## src/rtl/mux_pkg.sv

```systemverilog
// Shared constants for the round-robin / static channel multiplexer.
package mux_pkg;
   localparam int N_CH_DEF  = 4;
   localparam int WIDTH_DEF = 8;

   // rr_mode encoding
   localparam logic MODE_STATIC = 1'b0;
   localparam logic MODE_RR     = 1'b1;
endpackage

```

## src/rtl/rr_pick.sv

```systemverilog
// Wrap-around priority search: first requester after ptr wins, ptr itself last.
module rr_pick #(
   parameter int N_CH = 4,
   localparam int CH_W = $clog2(N_CH)
) (
   input  logic [N_CH-1:0] req,
   input  logic [CH_W-1:0] ptr,
   output logic            gnt_vld,
   output logic [CH_W-1:0] gnt_idx
);

   logic [CH_W-1:0] w_idx;

   // Scan from farthest to nearest so the nearest hit is the one that sticks.
   always_comb begin
      gnt_vld = 1'b0;
      gnt_idx = '0;
      w_idx   = '0;
      for (int k = N_CH; k >= 1; k--) begin
         w_idx = CH_W'((int'(ptr) + k) % N_CH);
         if (req[w_idx]) begin
            gnt_vld = 1'b1;
            gnt_idx = w_idx;
         end
      end
   end

endmodule

```

## src/rtl/mux_rr_n.sv

```systemverilog
// N-channel registered mux with valid/ready handshakes, static or round-robin select.
module mux_rr_n
   import mux_pkg::*;
#(
   parameter int N_CH  = N_CH_DEF,
   parameter int WIDTH = WIDTH_DEF,
   localparam int CH_W = $clog2(N_CH)
) (
   input  logic                  clk,
   input  logic                  rst_n,
   input  logic [N_CH*WIDTH-1:0] in_data,
   input  logic [N_CH-1:0]       in_valid,
   output logic [N_CH-1:0]       in_ready,
   input  logic                  rr_mode,
   input  logic [CH_W-1:0]       sel,
   output logic [WIDTH-1:0]      out_data,
   output logic [CH_W-1:0]       out_ch,
   output logic                  out_valid,
   input  logic                  out_ready
);

   logic [N_CH-1:0][WIDTH-1:0] w_data;
   logic                       w_load;
   logic                       w_rr_vld;
   logic [CH_W-1:0]            w_rr_idx;
   logic                       w_st_vld;
   logic                       w_gnt_vld;
   logic [CH_W-1:0]            w_gnt_idx;
   logic                       w_xfer;
   logic [WIDTH-1:0]           w_sel_data;

   logic [WIDTH-1:0]           r_out_data;
   logic [CH_W-1:0]            r_out_ch;
   logic                       r_out_valid;
   logic [CH_W-1:0]            r_ptr;

   assign w_data = in_data;
   assign w_load = !r_out_valid || out_ready;

   rr_pick #(.N_CH(N_CH)) u_pick (
      .req     (in_valid),
      .ptr     (r_ptr),
      .gnt_vld (w_rr_vld),
      .gnt_idx (w_rr_idx)
   );

   // Static candidate: compare sel against each real channel so sel >= N_CH never hits.
   always_comb begin
      w_st_vld = 1'b0;
      for (int i = 0; i < N_CH; i++)
         if (sel == CH_W'(i) && in_valid[i]) w_st_vld = 1'b1;
   end

   // Mode mux picks the candidate channel for this cycle.
   always_comb begin
      w_gnt_vld = w_st_vld;
      w_gnt_idx = sel;
      case (rr_mode)
         MODE_RR: begin
            w_gnt_vld = w_rr_vld;
            w_gnt_idx = w_rr_idx;
         end
         MODE_STATIC: begin
            w_gnt_vld = w_st_vld;
            w_gnt_idx = sel;
         end
         default: ;
      endcase
   end

   // One-hot ready; forced low while reset is held so nothing appears to transfer.
   always_comb begin
      in_ready   = '0;
      w_sel_data = '0;
      for (int i = 0; i < N_CH; i++) begin
         if (w_gnt_idx == CH_W'(i)) begin
            in_ready[i] = rst_n && w_load && w_gnt_vld;
            w_sel_data  = w_data[i];
         end
      end
   end

   assign w_xfer = rst_n && w_load && w_gnt_vld;

   // Output word, source channel and round-robin pointer.
   always_ff @(posedge clk or negedge rst_n) begin
      if (!rst_n) begin
         r_out_data  <= '0;
         r_out_ch    <= '0;
         r_out_valid <= 1'b0;
         r_ptr       <= CH_W'(N_CH - 1);
      end else if (w_xfer) begin
         r_out_data  <= w_sel_data;
         r_out_ch    <= w_gnt_idx;
         r_out_valid <= 1'b1;
         r_ptr       <= w_gnt_idx;
      end else if (w_load) begin
         r_out_valid <= 1'b0;
      end
   end

   assign out_data  = r_out_data;
   assign out_ch    = r_out_ch;
   assign out_valid = r_out_valid;

endmodule

```

## config.mk

```make
export PLATFORM = asap7
export DESIGN_NAME = mux_rr_n
export DESIGN_NICKNAME = d
export VERILOG_FILES = /design/src/rtl/mux_pkg.sv /design/src/rtl/rr_pick.sv /design/src/rtl/mux_rr_n.sv
export SDC_FILE = /design/constraint.sdc
export NUM_CORES = 1
export LEC_CHECK = 0
export BUFFER_PORTS_ARGS = -buffer_cell BUFx2_ASAP7_75t_R
export CAP_MARGIN = 20
export CELL_PAD_IN_SITES_DETAIL_PLACEMENT = 1
export CELL_PAD_IN_SITES_GLOBAL_PLACEMENT = 1
export CORE_MARGIN = 1
export CORE_UTILIZATION = 35
export CORNER = TC
export DETAILED_ROUTE_END_ITERATION = 16
export GPL_ROUTABILITY_DRIVEN = 0
export PLACE_DENSITY_LB_ADDON = 0.15
export SETUP_SLACK_MARGIN = 50.0
export SYNTH_ARGS = -nofsm -noshare
export SYNTH_HDL_FRONTEND = slang
export SYNTH_HIERARCHICAL = 1
export SYNTH_MINIMUM_KEEP_SIZE = 0
export SYNTH_SLANG_ARGS = --single-unit
```

## constraint.sdc

```tcl
# times in ps, capacitances in fF
create_clock -name clk -period 490 [get_ports clk]
set_input_delay 49 -clock clk [delete_from_list [all_inputs] [get_ports clk]]
set_output_delay 49 -clock clk [all_outputs]
set_load 3 [all_outputs]
```

==> results of run 1 <==
[synthesized netlist by cell type]
cell and instances:
OAI21x1 3, NOR2x1 3, NAND2x1 2, DFFASRHQNx1 13, INVx1 23, BUFx3 1
OA21x2 3, NAND2x2 1, AO32x1 1, AO211x2 1, BUFx4f 1, AOI211x1 16
OR4x1 1, OA211x2 18, AND2x2 5, AO21x2 7, AO21x1 6, AOI21x1 14
BUFx6f 2, OR3x1 1, TIEHIx1 1, BUFx2 5, AND3x1 2
[sequential cells by signal, summed over array words and instances (netlist names)]
signal,cells
out_data,8
out_ch,2
out_valid,1
r_ptr,2
[cells by family after synthesis]
family	share of synthesized area
other	0.00257
buffers and inverters	0.110
AND/OR/NAND/NOR	0.0815
AO/OA/AOI/OAI	0.516
flip-flops	0.290
[metal layers]
| metal | global-route usage | vias to the layer above | wire length, microns |
|---|---|---|---|
| M1 | - | 586 | - |
| M2 | 0.145 | 736 | 156 |
| M3 | 0.117 | 86 | 178 |
| M4 | 0.0247 | 31 | 38 |
| M5 | 0.0341 | 0 | 28 |
| M6 | 0 | 0 | 0 |
| M7 | 0 | - | 0 |
[worst max-delay path by stage]
stage | from | endpoint
finish | r_ptr[1] | in_ready[0]
global route | r_ptr[1] | in_ready[0]
CTS | r_ptr[1] | in_ready[0]
detailed placement | rr_mode | in_ready[2]
global placement | rr_mode | in_ready[0]
floorplan | r_ptr[1] | in_ready[0]
[cells in the final DEF, fill, tap and decap left out, types with 3 or more instances in the layout]
cell / synthesis / layout
BUFx2: 5 / 60
INVx1: 23 / 23
OA211x2: 18 / 18
AOI211x1: 16 / 16
AOI21x1: 14 / 14
DFFASRHQNx1: 13 / 13
TIEHIx1: 1 / 13
AO21x2: 7 / 7
AO21x1: 6 / 6
AND2x2: 5 / 5
OA21x2: 3 / 3
OAI21x1: 3 / 3
NOR2x1: 3 / 3
[power by group through the flow]
stage | registers (mW) | logic (mW) | clock network (mW)
2_1_floorplan | 0.0437 | 0.0556 | 0
3_3_place_gp | 0.0442 | 0.0731 | 0
3_5_place_dp | 0.0442 | 0.0744 | 0
4_1_cts | 0.0435 | 0.0744 | 0.0185
5_1_grt | 0.0439 | 0.0783 | 0.0195
6_report | 0.0434 | 0.0739 | 0.0181
[area by class of cell]
cell class,count,area [sq um]
Multi-Input combinational cell,84,10.2
Timing Repair Buffer,59,4.37
Fill cell,354,23.9
Tie cell,13,0.569
Clock buffer,4,0.292
Inverter,23,1.01
Tap cell,50,1.46
Sequential cell,13,4.93
[worst max-delay path: stages (launching register included)]
cell and delay (ps):
DFFASRHQNx1 68, INVx1 27, INVx1 19, AO21x1 23
AO32x1 30, AO21x1 28, NAND2x2 31, OAI21x1 30
NOR2x1 23, AND2x2 26, BUFx2 22
[timing repair]
action / 4_1_cts / 5_1_grt
gates resized for setup: 0 / 1
endpoints found under the setup margin: 0 / 3
setup buffers: 0 / 1
==> results_dict.tcl, run 1 <==
set metrics [dict create \
    wire_per_inst_microns 1.63 \
    finalNetCount 239 \
    r2r-end "out_data[4]" \
    ctsRootBufferMaster "BUFx2" \
    placed_cell_area_sq_um 22.4 \
    grt_pass1_wl_microns 663 \
    start_util 0.364 \
    slew_viol_final 0 \
    drc 0 \
    combPwrFrac 0.546 \
    synth_area_leaders "DFFASRHQNx1 29%, AOI211x1 16%, OA211x2 12%" \
    p_clk_frac 0.133 \
    hold_viol_final 0 \
    finalCritPeriodShare 0.857 \
    finClkSkew_ps 2.77 \
    cts_sinks 13 \
    syn_inst 130 \
    whs_ps 7.14 \
    rr_startpoint "r_ptr[1]" \
    final-setup-viol-count 0 \
    die-height_microns 8.97 \
    reg2regPathDepth 11 \
    required_ps 441 \
    synth-seq-cells 13 \
    min_period_ps 420 \
    p_sw_mw 0.0550 \
    cap_violations 0 \
    hold_class "input port to asynchronous set/reset pin" \
    yosysTopAreaCell "DFFASRHQNx1" \
    vias 1439 \
    status "finished clean" \
    rsz0062_at_grt "no" \
    grt_max_degree 25 \
    h-tree-depth 1 \
    finalWirelength_microns 401 \
    grtUsageTotal 0.0653 \
    peakVddDrop_mv 0.900 \
    finalWorstSetupSlack_ps 70.2 \
    start_kind "flop" \
    power.leakage_nw 14.4 \
    worst_slew_pin_slew_ps 118 \
    r2r_slack_ps 108 \
    final_cells 246 \
    clkTransAtPathRegs_ps 23 \
    numPortBuffers 56 \
    drive_above_1_share 0.500 \
    die_area_sq_um 80.4 \
    diodes 0 \
    postRouteAntennaNets 0 \
    clock_path_buffers 2 \
    cts_tree "built" \
    arrival_ps 371 \
    grt_pass1_vias 1444 \
    core_area_sq_um 46.7 \
    syn_area_sq_um 17.0 \
    synth.distinct_cells 23 \
    endpoint_kind "output pin" \
    via_per_inst 5.85 \
    finalSetupTns_ps 0 \
    p_total_mw 0.135 \
    io_pins 57 \
    drt-pass1-iter-count 2 \
    seq_area_frac_synth 0.290 \
    path_class "flop to output pin" \
    synth_warnings 33 \
    stdcell_area_sq_um 22.8 \
    switching_share 0.406 \
    clock.fmax_ghz 2.38 \
    slew_headroom 0.630 \
    postLayoutCoreUtil 0.488 \
    post-place-cells 241 \
    seqPwrFrac 0.321 \
    cts_buffers 3 \
    die-width_microns 8.97 \
    clock_latency_ps 41 \
    power_density_nw_per_um2 5940 \
    dp_hpwl_microns 339 \
    grt.overflow.total 0 \
    row_count 25 \
    drtIter0Drc 38 \
    p_int_mw 0.0804 \
    post-place-ws_ps 108 \
    hold_buffers 0 \
    yosys.area.top_type_share 0.290 \
    synth_area_per_cell_sq_um 0.131 \
    cp_max_fo 17 \
    area_growth_syn_to_layout_pct 34.1 \
]
Note: power is estimated with default switching activity, not from simulation.
==> run 2, diff against run 1 <==
--- a/config.mk
+++ b/config.mk
@@ -7,8 +7,6 @@
 export LEC_CHECK = 0
 export BUFFER_PORTS_ARGS = -buffer_cell BUFx2_ASAP7_75t_R
 export CAP_MARGIN = 20
-export CELL_PAD_IN_SITES_DETAIL_PLACEMENT = 1
-export CELL_PAD_IN_SITES_GLOBAL_PLACEMENT = 1
 export CORE_MARGIN = 1
 export CORE_UTILIZATION = 35
 export CORNER = TC
==> run 2 against run 1 <==
Clock skew is 0.37 ps higher. Largest cell class unchanged. Critical path type unchanged. Via count decreased by 1.5%. Final area is 0.26% higher.
==> results_dict.tcl, run 2 (synthesis gave the netlist of run 1 again) <==
set metrics [dict create \
    largest_reg_flops 8 \
    grt_max_degree 25 \
    drtIter0Drc 16 \
    cts_buffers 3 \
    cts_tree "built" \
    dr_wl_m4_microns 35 \
    drt-pass1-iter-count 2 \
    drc 0 \
    ctsRootBufferMaster "BUFx2" \
    finClkSkew_ps 3.14 \
    m2_length_microns 142 \
    diodes 0 \
    m3_length_microns 165 \
    clkTransAtPathRegs_ps 23 \
    peakVddDrop_mv 0.982 \
    die-height_microns 8.97 \
    post-place-cells 241 \
    start_kind "flop" \
    hold_viol_final 0 \
    grt_pass1_vias 1427 \
    postRouteAntennaNets 0 \
    min_period_ps 420 \
    area_growth_syn_to_layout_pct 34.4 \
    via_per_inst 5.74 \
    r2r_slack_ps 109 \
    start_util 0.364 \
    finalNetCount 240 \
    status "finished clean" \
    io_pins 57 \
    slew_viol_final 0 \
    drive_above_1_share 0.503 \
    grt_pass1_wl_microns 600 \
    power_density_nw_per_um2 5890 \
    finalWorstSetupSlack_ps 70.2 \
    post-place-ws_ps 108 \
    final-setup-viol-count 0 \
    clock.fmax_ghz 2.38 \
    cap_violations 0 \
    required_ps 441 \
    dp_hpwl_microns 321 \
    mostFrequentLayoutCells "60 x BUFx2, 23 x INVx1, 18 x OA211x2" \
    vias 1418 \
    path_class "flop to output pin" \
    cts_resized 0 \
    rsz0062_at_grt "no" \
    finalCritPeriodShare 0.857 \
    layout_commonest_cell "BUFx2" \
    endpoint_kind "output pin" \
    numPortBuffers 56 \
    row_count 25 \
    postLayoutCoreUtil 0.490 \
    fillers 280 \
    die_area_sq_um 80.4 \
    finalSetupTns_ps 0 \
    power.leakage_nw 14.5 \
    final_cells 247 \
    clock_path_buffers 2 \
    h-tree-depth 1 \
    hold_class "input port to asynchronous set/reset pin" \
    die-width_microns 8.97 \
    slew_headroom 0.649 \
    finalWirelength_microns 378 \
    grtUsageTotal 0.0588 \
    arrival_ps 371 \
    clock_latency_ps 40 \
    core_area_sq_um 46.7 \
    grt.overflow.total 0 \
    wire_per_inst_microns 1.53 \
    worst_slew_pin_slew_ps 112 \
    cp_max_fo 17 \
    cts_sinks 13 \
]
[run 2: cell count changes in the layout (fill, tap and decap cells not counted), sizes merged]
cell / previous run / this run
BUF: 63 / 64
[run 2: per-stage QoR]
stage | cell area, sq um | power (mW) | hold slack, ps
after global placement | 22.4 | 0.117 | 56.2
after CTS | 22.7 | 0.135 | 8.11
after floorplan | 17.5 | 0.0993 | 22.3
final | 22.8 | 0.135 | 7.40
after global routing | 22.8 | 0.141 | 7.08
after detailed placement | 22.4 | 0.118 | 56.8
[run 2: power breakdown]
group	internal, mW	switching (mW)	total (mW)
logic	0.0328	0.0408	0.0737
clock network	0.00827	0.00924	0.0175
registers	0.0394	0.00389	0.0433
[run 2: final cells by class]
type                            instances  area, sq um  area share
Timing Repair Buffer                   60         4.43       0.194
Clock buffer                            4        0.292      0.0128
Multi-Input combinational cell         84         10.2       0.445
Inverter                               23         1.01      0.0440
Tap cell                               50         1.46      0.0638
Sequential cell                        13         4.93       0.216
Tie cell                               13        0.569      0.0249
[run 2: what timing repair did]
item	CTS	global route
hold buffers	0	0
setup buffers	0	2
setup endpoints to repair	0	2
hold endpoints to repair	0	0
[run 2: per-layer routing]
layer  global-route usage  vias to the layer above  share of wire
M5                 0.0363                        0          0.090
M6                      0                        0              0
M1                      -                      588              -
M4                 0.0268                       34          0.093
M7                      0                        -              0
M3                  0.107                       87           0.44
M2                  0.121                      709           0.38
[run 2: final timing paths]
kind                           start     endpoint  cells after the start
min in group clk           out_ready    out_valid                      2
max reg2reg                 r_ptr[1]  out_data[4]                     11
max                         r_ptr[1]  in_ready[2]                     10
max in group asynchronous      rst_n     r_ptr[1]                      1
min reg2reg                out_ch[0]    out_ch[0]                      1
min                            rst_n    out_valid                      1
[run 2: critical path, stage by stage, from the launching register on]
cell,delay (ps)
DFFASRHQNx1,67
INVx1,27
INVx1,19
AO21x1,23
AO32x1,29
AO21x1,27
NAND2x2,31
OAI21x1,30
NOR2x1,26
AND2x2,27
BUFx2,22
==> run 3, diff against run 2 <==
==> constraint.sdc (replaced) <==
# times in ps, capacitances in fF
create_clock -name clk -period 490 [get_ports clk]
set_input_delay 98 -clock clk [delete_from_list [all_inputs] [get_ports clk]]
set_output_delay 98 -clock clk [all_outputs]
set_load 3 [all_outputs]
==> run 3 against run 2 <==
Core utilization rose by 1.1 points. Final area up 2.2%. Critical path type unchanged. Maximum frequency shrank 2.7%. Sequential share of layout area decreased by 0.46 points. Clock power about the same.
==> results_dict.tcl, run 3 (synthesis gave the netlist of run 1 again) <==
set metrics [dict create \
    rsz0062_at_grt "no" \
    cap_violations 0 \
    status "finished clean" \
    finalWirelength_microns 396 \
    min_period_ps 431 \
    reg2regPathDepth 12 \
    layout_commonest_cell "BUFx2" \
    drtIter0Drc 46 \
    stdcell_area_sq_um 23.3 \
    power_density_nw_per_um2 5960 \
    final-setup-viol-count 0 \
    drive_above_1_share 0.525 \
    finalSetupTns_ps 0 \
    wire_per_inst_microns 1.57 \
    hold_class "input port to asynchronous set/reset pin" \
    required_ps 392 \
    power.leakage_nw 15.2 \
    peakVddDrop_mv 1.00 \
    core_area_sq_um 46.7 \
    vias 1500 \
    finalWorstSetupSlack_ps 58.7 \
    hold_buffers 0 \
    grtUsagem4 0.0262 \
    finalCritPeriodShare 0.880 \
    numPortBuffers 56 \
    r2r-end "out_data[2]" \
    fillers 278 \
    start_util 0.364 \
    grtUsageTotal 0.0623 \
    start_kind "flop" \
    drt-pass1-iter-count 2 \
    placed_cell_area_sq_um 22.5 \
    io_pins 57 \
    die-width_microns 8.97 \
    cp_max_fo 4 \
    row_count 25 \
    cp_top_family "compound AO/OA/AOI/OAI gates" \
    finClkSkew_ps 2.82 \
    path_cells "INVx2 > AND2x2 > AO21x1 > AO32x1 > AO21x1 > NAND2x2 > OAI21x1 > BUFx3 > AND3x1 > BUFx2" \
    hold_viol_final 0 \
    post-place-ws_ps 28.6 \
    finalNetCount 245 \
    grt_pass1_vias 1435 \
    cp_slowest_cell "DFFASRHQNx1" \
    h-tree-depth 1 \
    gr-usage-m2 0.130 \
    worst-path-buf-inv 3 \
    worst_slew_pin_slew_ps 104 \
    mostFrequentLayoutCells "58 x BUFx2, 21 x INVx1, 18 x OA211x2" \
    gr-usage-m3 0.114 \
    cts_tree "built" \
    diodes 0 \
    grt_max_degree 23 \
    slew_viol_final 0 \
    grt.overflow.total 0 \
    path_class "flop to output pin" \
    clkTransAtPathRegs_ps 23 \
    via_per_inst 5.95 \
    die_area_sq_um 80.4 \
    clock.fmax_ghz 2.32 \
    cpMostUsedCell "AO21x1" \
    die-height_microns 8.97 \
    endpoint_kind "output pin" \
    grt.busiest_layer "M2" \
    postLayoutCoreUtil 0.500 \
    postRouteAntennaNets 0 \
    ctsRootBufferMaster "BUFx2" \
    dp_hpwl_microns 334 \
    r2r_slack_ps 137 \
    clock_path_buffers 2 \
    arrival_ps 333 \
    grt_pass1_wl_microns 637 \
    critPathLaunch "r_ptr[1]" \
    cts_sinks 13 \
    slew_headroom 0.676 \
    drc 0 \
    area_growth_syn_to_layout_pct 37.3 \
    slowest_delay_ps 68 \
    cts_buffers 3 \
    clock_latency_ps 41 \
    rr_startpoint "r_ptr[1]" \
    largest_reg_flops 8 \
]
run 3: cell types whose count changed in the layout (fill, tap and decap cells not counted), sizes merged:
cell	delta
BUF	+5
run 3: power by group:
group	total [mW]	leakage [nW]	switching, mW	internal, mW
clock	0.0178	0.273	0.00956	0.00828
combinational	0.0777	12.6	0.0421	0.0357
sequential	0.0435	2.29	0.00410	0.0394
run 3: layout make-up:
cell class / count / area, sq um / area share
multi-input cells: 84 / 10.2 / 0.435
flip-flops and latches: 13 / 4.93 / 0.211
repair buffers: 65 / 4.90 / 0.210
well taps: 50 / 1.46 / 0.0625
inverters: 23 / 1.04 / 0.0443
tie cells: 13 / 0.569 / 0.0244
clock buffers: 4 / 0.292 / 0.0125
run 3: routing by layer:
metal	vias to the layer above	routed length (microns)	part of all wire
M7	-	0	0
M6	0	0	0
M5	0	35	0.088
M4	31	38	0.096
M3	88	184	0.46
M2	783	137	0.35
M1	598	-	-
run 3: repair_timing:
item                       4_1_cts  5_1_grt
setup buffers                    2        4
pin swaps                        1        1
setup endpoints to repair        4        3
gates resized for setup          1        3
run 3: how the worst max path moves through the flow:
| stage | endpoint | slack, ps | cells after the start |
|---|---|---|---|
| final | in_ready[1] | 59 | 10 |
| after global routing | in_ready[1] | 47 | 10 |
| after CTS | in_ready[0] | 52 | 10 |
| after detailed placement | in_ready[0] | 29 | 10 |
| after global placement | in_ready[0] | 34 | 10 |
| after floorplan | in_ready[0] | 51 | 9 |
run 3: metrics by stage:
stage / std cells / total power, mW / hold WS [ps]
3_3_place_gp: 242 / 0.117 / 58.2
3_5_place_dp: 242 / 0.119 / 58.8
6_report: 252 / 0.139 / 56.5
4_1_cts: 248 / 0.137 / 56.8
2_1_floorplan: 142 / 0.0993 / 56.3
5_1_grt: 252 / 0.145 / 55.8
